`config.mk`:
```
export PLATFORM = asap7
export DESIGN_NAME = if_fetch_unit
export DESIGN_NICKNAME = d
export VERILOG_FILES = /design/src/rtl/arm_pkg.sv /design/src/rtl/if_id_register.sv /design/src/rtl/if_fetch_unit.sv
export SDC_FILE = /design/constraint.sdc
export NUM_CORES = 1
export LEC_CHECK = 0
export ABC_AREA = 1
export BUFFER_PORTS_ARGS = -buffer_cell BUFx2_ASAP7_75t_R
export CORE_MARGIN = 1.2
export CORE_UTILIZATION = 45
export CORNER = TC
export CTS_CLUSTER_DIAMETER = 25
export DETAILED_ROUTE_END_ITERATION = 16
export PLACE_DENSITY = 0.78
export SLEW_MARGIN = 25
export SYNTH_ARGS = -nofsm -noshare
export SYNTH_HDL_FRONTEND = slang
export SYNTH_SLANG_ARGS = --single-unit
```
`constraint.sdc`:
```
# times in ps, capacitances in fF
create_clock -name clk -period 460 [get_ports clk]
set_clock_uncertainty 15 [all_clocks]
set_input_delay 92 -clock clk [delete_from_list [all_inputs] [get_ports clk]]
set_output_delay 92 -clock clk [all_outputs]
set_load 10 [all_outputs]
```
`src/rtl/arm_pkg.sv`:
```
// Shared definitions for the instruction-fetch slice.
// Holds the word width, the bubble instruction encoding, the fetch FSM state type
// and small PC arithmetic helpers used by the fetch unit.
package arm_pkg;

  localparam int unsigned WORD_LENGTH = 32;
  localparam logic [WORD_LENGTH-1:0] NOP_INSTR = 32'h0000_0000;

  typedef enum logic [1:0] {
    StIdle = 2'd0,
    StReq  = 2'd1,
    StWait = 2'd2,
    StHold = 2'd3
  } fetch_state_e;

  // Sequential PC; wraps modulo 2^32.
  function automatic logic [WORD_LENGTH-1:0] pc_next(input logic [WORD_LENGTH-1:0] pc);
    return pc + 32'd4;
  endfunction

  function automatic logic [WORD_LENGTH-1:0] word_align(input logic [WORD_LENGTH-1:0] addr);
    return {addr[WORD_LENGTH-1:2], 2'b00};
  endfunction

endpackage

```
`src/rtl/if_id_register.sv`:
```
// IF/ID pipeline register.
// Ports:
//   clk_i, rst_ni    clock, asynchronous active-low reset
//   load_i           capture pc_i/instr_i as a valid instruction
//   flush_i          load a bubble (wins over load_i)
//   pc_i, instr_i    incoming fetch result
//   pc_o, instr_o    registered values presented to decode
//   valid_o          instr_o holds a real instruction
// With neither load_i nor flush_i the register holds its contents.
module if_id_register
  import arm_pkg::*;
(
  input  logic                   clk_i,
  input  logic                   rst_ni,
  input  logic                   load_i,
  input  logic                   flush_i,
  input  logic [WORD_LENGTH-1:0] pc_i,
  input  logic [WORD_LENGTH-1:0] instr_i,
  output logic [WORD_LENGTH-1:0] pc_o,
  output logic [WORD_LENGTH-1:0] instr_o,
  output logic                   valid_o
);

  logic [WORD_LENGTH-1:0] pc_q, pc_d;
  logic [WORD_LENGTH-1:0] instr_q, instr_d;
  logic                   valid_q, valid_d;

  always_comb begin
    pc_d    = pc_q;
    instr_d = instr_q;
    valid_d = valid_q;
    if (flush_i) begin
      pc_d    = '0;
      instr_d = NOP_INSTR;
      valid_d = 1'b0;
    end else if (load_i) begin
      pc_d    = pc_i;
      instr_d = instr_i;
      valid_d = 1'b1;
    end
  end

  always_ff @(posedge clk_i or negedge rst_ni) begin
    if (!rst_ni) begin
      pc_q    <= '0;
      instr_q <= NOP_INSTR;
      valid_q <= 1'b0;
    end else begin
      pc_q    <= pc_d;
      instr_q <= instr_d;
      valid_q <= valid_d;
    end
  end

  assign pc_o    = pc_q;
  assign instr_o = instr_q;
  assign valid_o = valid_q;

endmodule

```
`src/rtl/if_fetch_unit.sv`:
```
// Instruction fetch unit: single-outstanding request/grant/rvalid fetch engine
// feeding the IF/ID register.
// Ports:
//   clk, rst                       clock, asynchronous active-low reset
//   freeze                         decode stall; holds PC and IF/ID
//   branch_taken, branch_addr      one-cycle redirect from EX (wins over freeze)
//   imem_req/addr/gnt/rvalid/rdata instruction-memory port
//   pc_out, instruction_out        IF/ID contents (pc_out is fetch PC + 4)
//   valid_out                      IF/ID holds a real instruction
//   misalign_err                   sticky misaligned-branch flag
// Build option: define IF_MISALIGN_CHECK_EN to flag misaligned branch targets;
// otherwise the target's low two bits are dropped and misalign_err is tied low.
module if_fetch_unit
  import arm_pkg::*;
#(
  parameter logic [WORD_LENGTH-1:0] RESET_PC = 32'h0000_0000
) (
  input  logic                   clk,
  input  logic                   rst,
  input  logic                   freeze,
  input  logic                   branch_taken,
  input  logic [WORD_LENGTH-1:0] branch_addr,
  output logic                   imem_req,
  output logic [WORD_LENGTH-1:0] imem_addr,
  input  logic                   imem_gnt,
  input  logic                   imem_rvalid,
  input  logic [WORD_LENGTH-1:0] imem_rdata,
  output logic [WORD_LENGTH-1:0] pc_out,
  output logic [WORD_LENGTH-1:0] instruction_out,
  output logic                   valid_out,
  output logic                   misalign_err
);

  fetch_state_e           state_q, state_d;
  logic [WORD_LENGTH-1:0] pc_q, pc_d;
  logic [WORD_LENGTH-1:0] hold_pc_q, hold_pc_d;
  logic [WORD_LENGTH-1:0] hold_instr_q, hold_instr_d;
  logic                   kill_q, kill_d;
  logic [WORD_LENGTH-1:0] br_target;
  logic                   ifid_load, ifid_flush;
  logic [WORD_LENGTH-1:0] ifid_pc, ifid_instr;

  assign br_target = word_align(branch_addr);

  always_ff @(posedge clk or negedge rst) begin
    if (!rst) begin
      state_q      <= StIdle;
      pc_q         <= RESET_PC;
      kill_q       <= 1'b0;
      hold_pc_q    <= '0;
      hold_instr_q <= NOP_INSTR;
    end else begin
      state_q      <= state_d;
      pc_q         <= pc_d;
      kill_q       <= kill_d;
      hold_pc_q    <= hold_pc_d;
      hold_instr_q <= hold_instr_d;
    end
  end

  always_comb begin
    state_d      = state_q;
    pc_d         = pc_q;
    kill_d       = kill_q;
    hold_pc_d    = hold_pc_q;
    hold_instr_d = hold_instr_q;
    unique case (state_q)
      StIdle: begin
        state_d = StReq;
        if (branch_taken) pc_d = br_target;
      end
      StReq: begin
        // A grant in a redirect cycle still accepts the old-PC request, so its data must be dropped.
        if (branch_taken) pc_d = br_target;
        if (imem_gnt) begin
          state_d = StWait;
          kill_d  = branch_taken;
        end
      end
      StWait: begin
        if (branch_taken) begin
          pc_d = br_target;
          if (imem_rvalid) begin
            state_d = StReq;
            kill_d  = 1'b0;
          end else begin
            kill_d = 1'b1;
          end
        end else if (imem_rvalid) begin
          state_d = StReq;
          if (kill_q) begin
            kill_d = 1'b0;
          end else if (freeze) begin
            state_d      = StHold;
            hold_pc_d    = pc_next(pc_q);
            hold_instr_d = imem_rdata;
          end else begin
            pc_d = pc_next(pc_q);
          end
        end
      end
      StHold: begin
        if (branch_taken) begin
          pc_d    = br_target;
          state_d = StReq;
        end else if (!freeze) begin
          pc_d    = pc_next(pc_q);
          state_d = StReq;
        end
      end
      default: state_d = StIdle;
    endcase
  end

  always_comb begin
    imem_req   = 1'b0;
    imem_addr  = pc_q;
    ifid_load  = 1'b0;
    ifid_pc    = pc_next(pc_q);
    ifid_instr = imem_rdata;
    unique case (state_q)
      // Redirect drops the request unless the memory grants in the same cycle.
      StReq:  imem_req = !branch_taken || imem_gnt;
      StWait: ifid_load = imem_rvalid && !kill_q && !freeze && !branch_taken;
      StHold: begin
        ifid_load  = !freeze && !branch_taken;
        ifid_pc    = hold_pc_q;
        ifid_instr = hold_instr_q;
      end
      default: ;
    endcase
    // Any unstalled cycle without a new instruction shifts in a bubble.
    ifid_flush = branch_taken || (!freeze && !ifid_load);
  end

  if_id_register u_if_id_register (
    .clk_i   (clk),
    .rst_ni  (rst),
    .load_i  (ifid_load),
    .flush_i (ifid_flush),
    .pc_i    (ifid_pc),
    .instr_i (ifid_instr),
    .pc_o    (pc_out),
    .instr_o (instruction_out),
    .valid_o (valid_out)
  );

`ifdef IF_MISALIGN_CHECK_EN
  logic misalign_q, misalign_d;

  assign misalign_d = misalign_q || (branch_taken && (branch_addr[1:0] != 2'b00));

  always_ff @(posedge clk or negedge rst) begin
    if (!rst) begin
      misalign_q <= 1'b0;
    end else begin
      misalign_q <= misalign_d;
    end
  end

  assign misalign_err = misalign_q;
`else
  logic unused_addr_lsb;
  assign unused_addr_lsb = ^branch_addr[1:0];
  assign misalign_err    = 1'b0;
`endif

endmodule

```
# ---- After elaboration in Yosys (flattened, before gate mapping)
# Index checks and enable logic that the tools add are counted.
# Widths: inputs -> output; s select.
dict set report totals {
  mem_bits_ro 0
  inputBits 70
  ram_bits 0
  latch_bits 0
  register_bits 164
  word_cells 70
  mem_count 0
  output_inout_bits 99
}
dict set report op_classes {
  bitwise 2
  magnitude_cmp 0
  addsub 1
  n_reduce_logical 19
  mux 31
  eq_ne 9
  shifts 0
  multipliers 0
  n_div 0
}
# op n
set op_table {}
lappend op_table {{$mux 32} 12}
lappend op_table {{$pmux 32 s3} 1}
lappend op_table {{$add 32x3->32 const B} 1}
lappend op_table {{$mux 2} 8}
lappend op_table {{$ne 3x3->1 const B} 3}
lappend op_table {{$reduce_and 3->1} 3}
lappend op_table {{$pmux 2 s4} 1}
lappend op_table {{$mux 1} 7}
lappend op_table {{$logic_and 1x1->1} 5}
lappend op_table {{$reduce_and 5->1} 1}
lappend op_table {{$eq 2x2->1 const B} 2}
lappend op_table {{$logic_not 1->1} 4}
lappend op_table {{$ne 2x2->1 const B} 2}
lappend op_table {{$pmux 1 s2} 2}
lappend op_table {{$reduce_bool 2->1} 2}
lappend op_table {{$eq 2x1->1 const B} 1}
lappend op_table {{$logic_not 2->1} 1}
lappend op_table {{$logic_or 1x1->1} 2}
lappend op_table {{$ne 2x1->1 const B} 1}
lappend op_table {{$not 1->1} 2}
lappend op_table {{$reduce_or 2->1} 1}

# ---- Depth between registers and ports, before layout
dict set report logic_depth {
  word_depth 9
  depth_mapped 10
  mapped_depth_nobuf 8
}

# ---- By module
# From an unflattened synthesis, not the netlist that was laid out.
dict set report unflattened {
  cells_unflattened 1080
  hier_area_um2 145.246
}
# module area_per_inst_um2 cells_each n_inst seq_area_each_um2
set modules_own_cells {}
lappend modules_own_cells {if_fetch_unit 94.755 732 1 36.013}
lappend modules_own_cells {if_id_register 50.491 348 1 24.640}

# ---- Least setup slack after synthesis
# OpenSTA, ideal clock, no wires.
dict set report synth_path {
  kind {reg-to-reg}
  startpoint {register pc_q[25] (netlist: imem_addr[25])}
  endpoint {register pc_q[29] (netlist: imem_addr[29])}
  arrival_time_ps 261.9
  stages_incl_launch_ff 8
  required_time_ps 421.0
  slack_ps 159.1
  n_path_buf 0
  setup_ps 24.0
  period_less_slack_ps 300.9
  path_cell_list {DFFASRHQNx1 > INVx1 > NAND3x1 > NOR2x1 > NAND2x1 > OR2x2 > AOI21x1 > OAI21x1}
}
dict set report synth_via {
  elab_chain_cells 6
  elab_cells_between_ends 7
  cone_classes {add/sub (1); mux (6)}
}
# element line
set synth_rtl {}
lappend synth_rtl {{from (decl)} if_fetch_unit.sv:35} ;# logic [WORD_LENGTH-1:0] pc_q, pc_d;
lappend synth_rtl {{from (signal assigned)} if_fetch_unit.sv:54} ;# pc_q <= pc_d;
lappend synth_rtl {{$add 32x3->32 (*)} arm_pkg.sv:18} ;# return pc + 32'd4;
lappend synth_rtl {{$mux 32 (*)} {if_fetch_unit.sv:93, if_fetch_unit.sv:106}}
lappend synth_rtl {{$mux 32} if_fetch_unit.sv:91} ;# if (kill_q) begin
lappend synth_rtl {{$mux 32} if_fetch_unit.sv:89} ;# end else if (imem_rvalid) begin
lappend synth_rtl {{$mux 32} if_fetch_unit.sv:81} ;# if (branch_taken) begin
lappend synth_rtl {{$pmux 32 s3 (*)} if_fetch_unit.sv:67} ;# unique case (state_q)
# Mark *: on every way between the ends. The rest lies on a longest branch, timed or not. The select of a mux whose other input is x is not followed.
# A chain may end at the register's enable or synchronous reset.

# ---- Final worst setup path
dict set report layout_path {
  startpoint {register state_q[1]}
  endpoint {output port imem_req}
}
dict set report layout_via {
  elab_chain_cells 2
}
# element line
set layout_rtl {}
lappend layout_rtl {{from (decl)} if_fetch_unit.sv:34} ;# fetch_state_e state_q, state_d;
lappend layout_rtl {{from (signal assigned)} if_fetch_unit.sv:47} ;# state_q <= StIdle;
lappend layout_rtl {{from (signal assigned)} if_fetch_unit.sv:53} ;# state_q <= state_d;
lappend layout_rtl {{$eq 2x1->1} if_fetch_unit.sv:121} ;# unique case (state_q)
lappend layout_rtl {{$mux 1} if_fetch_unit.sv:121}
lappend layout_rtl {{to (decl)} if_fetch_unit.sv:23} ;# output logic imem_req,
# Every way passes these cells.

==> run_results.csv <==
group,metric,value,unit
finish,fin_cells,1365,
floorplanning,die-area,378,um^2
route,wl_m4,351,um
sta,final.setup.tns,0,ps
yosys,synth_compound_area_share,25.2,%
global_routing,groute.usage.overall,9.08,%
sta,clock.fmax,2500,MHz
yosys,yosysWarnings,1,
finish,fin_nets,1299,
yosys,yosysMostFrequentCell,"DFFASRHQNx1",
route,wl_m3,1360,um
global_routing,grt_max_degree,86,
finish,drive_gt1_share,22.2,%
finish,antenna_cells,0,
place,portBuffers,161,
floorplanning,die_w,19.4,um
finish,post-route-util,54.5,%
yosys,ys_seq_area_share,45.8,%
yosys,yosysTopAreaCell,"DFFASRHQNx1",
yosys,synth_cells,936,
yosys,synth_xor_area_share,1.74,%
clocking,cts_root_buf,"BUFx4",
yosys,synth_ff_type,"DFFASRHQNx1",
floorplanning,start_util,46.1,%
critical_path,r2r_start,"state_q[1]$_DFFE_PN0P_",
sta,finalSetupViolations,0,
yosys,syn_area_per_cell,0.140,um^2
route,drc,0,
pwr,p_total,2210,uW
finish,multi_input_area,59.7,um^2
sta,drv_slew,0,
yosys,syn_area,131,um^2
critical_path,r2r_setup_slack,79,ps
yosys,synth_comb_area_leader,"compound AO/OA/AOI/OAI gates",
clocking,cts_tree,"done",
clocking,clock-sinks,158,
route,dr.first_iter.drc_count,261,
yosys,synthTopCellsByCount,"158 x DFFASRHQNx1, 144 x AO21x1, 127 x NAND2x1",
clocking,clock_latency,86,ps
finish,syn_to_final_growth,18.2,%
yosys,yosysUniqueCellTypes,34,
clocking,cts_resized,0,
yosys,synthAdderAreaFrac,0,%
route,routed_wl,2850,um
floorplanning,die_h,19.4,um
route,top_layer,"M5",
pwr,power-per-cell-area,14300,nW/um^2
route,wl_per_cell,2.08,um
yosys,synth.area.top_cells,"DFFASRHQNx1 46%, AO21x1 9.6%, NAND2x1 8.5%",
place,place_inst,1333,
hold_path,min-delay-start,"branch_addr[21]",
global_routing,gr-total-overflow,0,
run,max_cap_violations,0,
route,wl_m2,1060,um
critical_path,path_class,"flip-flop to primary output",
critical_path,endpoint_kind,"primary output",
place,dpl.hpwl,2050,um
hold_path,min_path_type,"input port to flip-flop",
sta,finalCriticalPeriod,401,ps
global_routing,grt_pass1_vias,8339,
sta,worst_slew_pin_slew,223,ps
finish,n_fill_cell,1460,
clocking,numCtsBuffers,17,
pwr,p_leak,0.101,uW
clocking,cts_max_level,4,
sta,slew_headroom,30.2,%
critical_path,worstPathArrival,294,ps
clocking,cts_max_path_buffers,2,
sta,timing.final.crit_share,87.1,%
place,place_area,149,um^2
yosys,synth-simple-area-share,18.8,%
critical_path,critical_path_required,353,ps
sta,hold_viol_final,0,
yosys,async_reset_ff_share,100,%
yosys,yosys.area.top_type_share,45.8,%
global_routing,grt_pass1_wl,4480,um
sta,rsz0062_at_grt,"no",
finish,final_area,155,um^2
floorplanning,core_area,284,um^2
route,via_per_inst,6.85,
critical_path,crit_path_max_fanout,5,
outcome,status,"completed",
critical_path,crit_start,"state_q[1]$_DFFE_PN0P_",
finish,seq_area,59.9,um^2
yosys,yosys_register_bits,158,
clocking,clkTransAtPathRegs,19,ps
floorplanning,boundaryPins,169,
critical_path,start_kind,"flip-flop",
route,drtAntennaViolNets,0,
pwr,max-vdd-ir-drop,4140,uV
floorplanning,fp-row-count,62,
route,vias,9345,
place,gp_congestion,0.552,
route,drt_pass1_iterations,4,
layout make-up:
class / count / share of cell area, %
clock buffer: 22 / 2.82
clock inverter: 9 / 0.820
inverter: 118 / 3.40
multi-input combinational: 595 / 38.6
sequential: 158 / 38.7
tap: 124 / 2.34
tie: 163 / 4.61
timing repair buffer: 176 / 8.64
worst paths after layout:
kind / endpoint / depth (start not counted)
max: imem_req / 4
min: imem_addr[21]$_DFFE_PN0P_ / 3
max reg2reg: hold_instr_q[6]$_DFFE_PN0P_ / 6
min reg2reg: u_if_id_register.pc_o[9]$_DFFE_PN0P_ / 1
max in group asynchronous: hold_instr_q[15]$_DFFE_PN0P_ / 3
min in group asynchronous: imem_addr[29]$_DFFE_PN0P_ / 2
kinds of logic (layout without fill, tap and decap cells):
group           Yosys count  count (layout)
compound gates          313             313
simple gates            268             268
buf+inv                 181             325
flops                   158             158
xor+xnor                 14              14
other cells               2             163
sequential cells by signal (all words and copies together), names as in the netlist:
signal / cells
hold_instr_q: 32
u_if_id_register.instr_o: 32
hold_pc_q: 30
imem_addr: 30
u_if_id_register.pc_o: 30
state_q: 2
kill_q: 1
u_if_id_register.valid_o: 1
metal layers:
metal	track usage (%)	vias to the layer above
M1	-	3470
M2	21.8	5123
M3	17.5	657
M4	3.14	95
M5	2.05	0
M6	0	0
M7	0	-
worst max-delay path, cell delays in order, from the launching register on:
cell	delay (ps)
DFFASRHQNx1	84
INVx2	29
NOR2x1	30
OA21x2	29
BUFx2	35
what timing repair did:
action / in CTS / in global routing
hold endpoints to repair: 0 / 3
hold buffers: 0 / 1
setup buffers: 0 / 0
placed cells by master (no fill, tap or decap), drive strengths merged:
master,instances
XOR2,14
NAND3,3
OR3,4
OAI22,12
INV,125
NAND2,134
AND3,5
DFFASRHQN,158
AOI21,42
OR2,7
TIEHI,158
TIELO,5
AND2,20
CKINVDC,2
OAI21,63
BUF,198
OA21,10
NOR3,1
AOI211,1
AO32,35
NOR2,94
AO31,2
AO21,144
AOI22,4
where the power goes:
group / internal [uW] / switching [uW]
Sequential: 578 / 143
Clock: 206 / 166
Combinational: 372 / 748
Total: 1160 / 1060
stage by stage:
step | hold WS (ps) | setup slack, ps
floorplan | 39.8 | 159
finish | 12.5 | 59.2
CTS | 2.11 | 57.5
global route | 7.83 | 48.3
detailed placement | 42.1 | 91.8
global placement | 41.7 | 95.6
(Power assumes the default switching activity.)
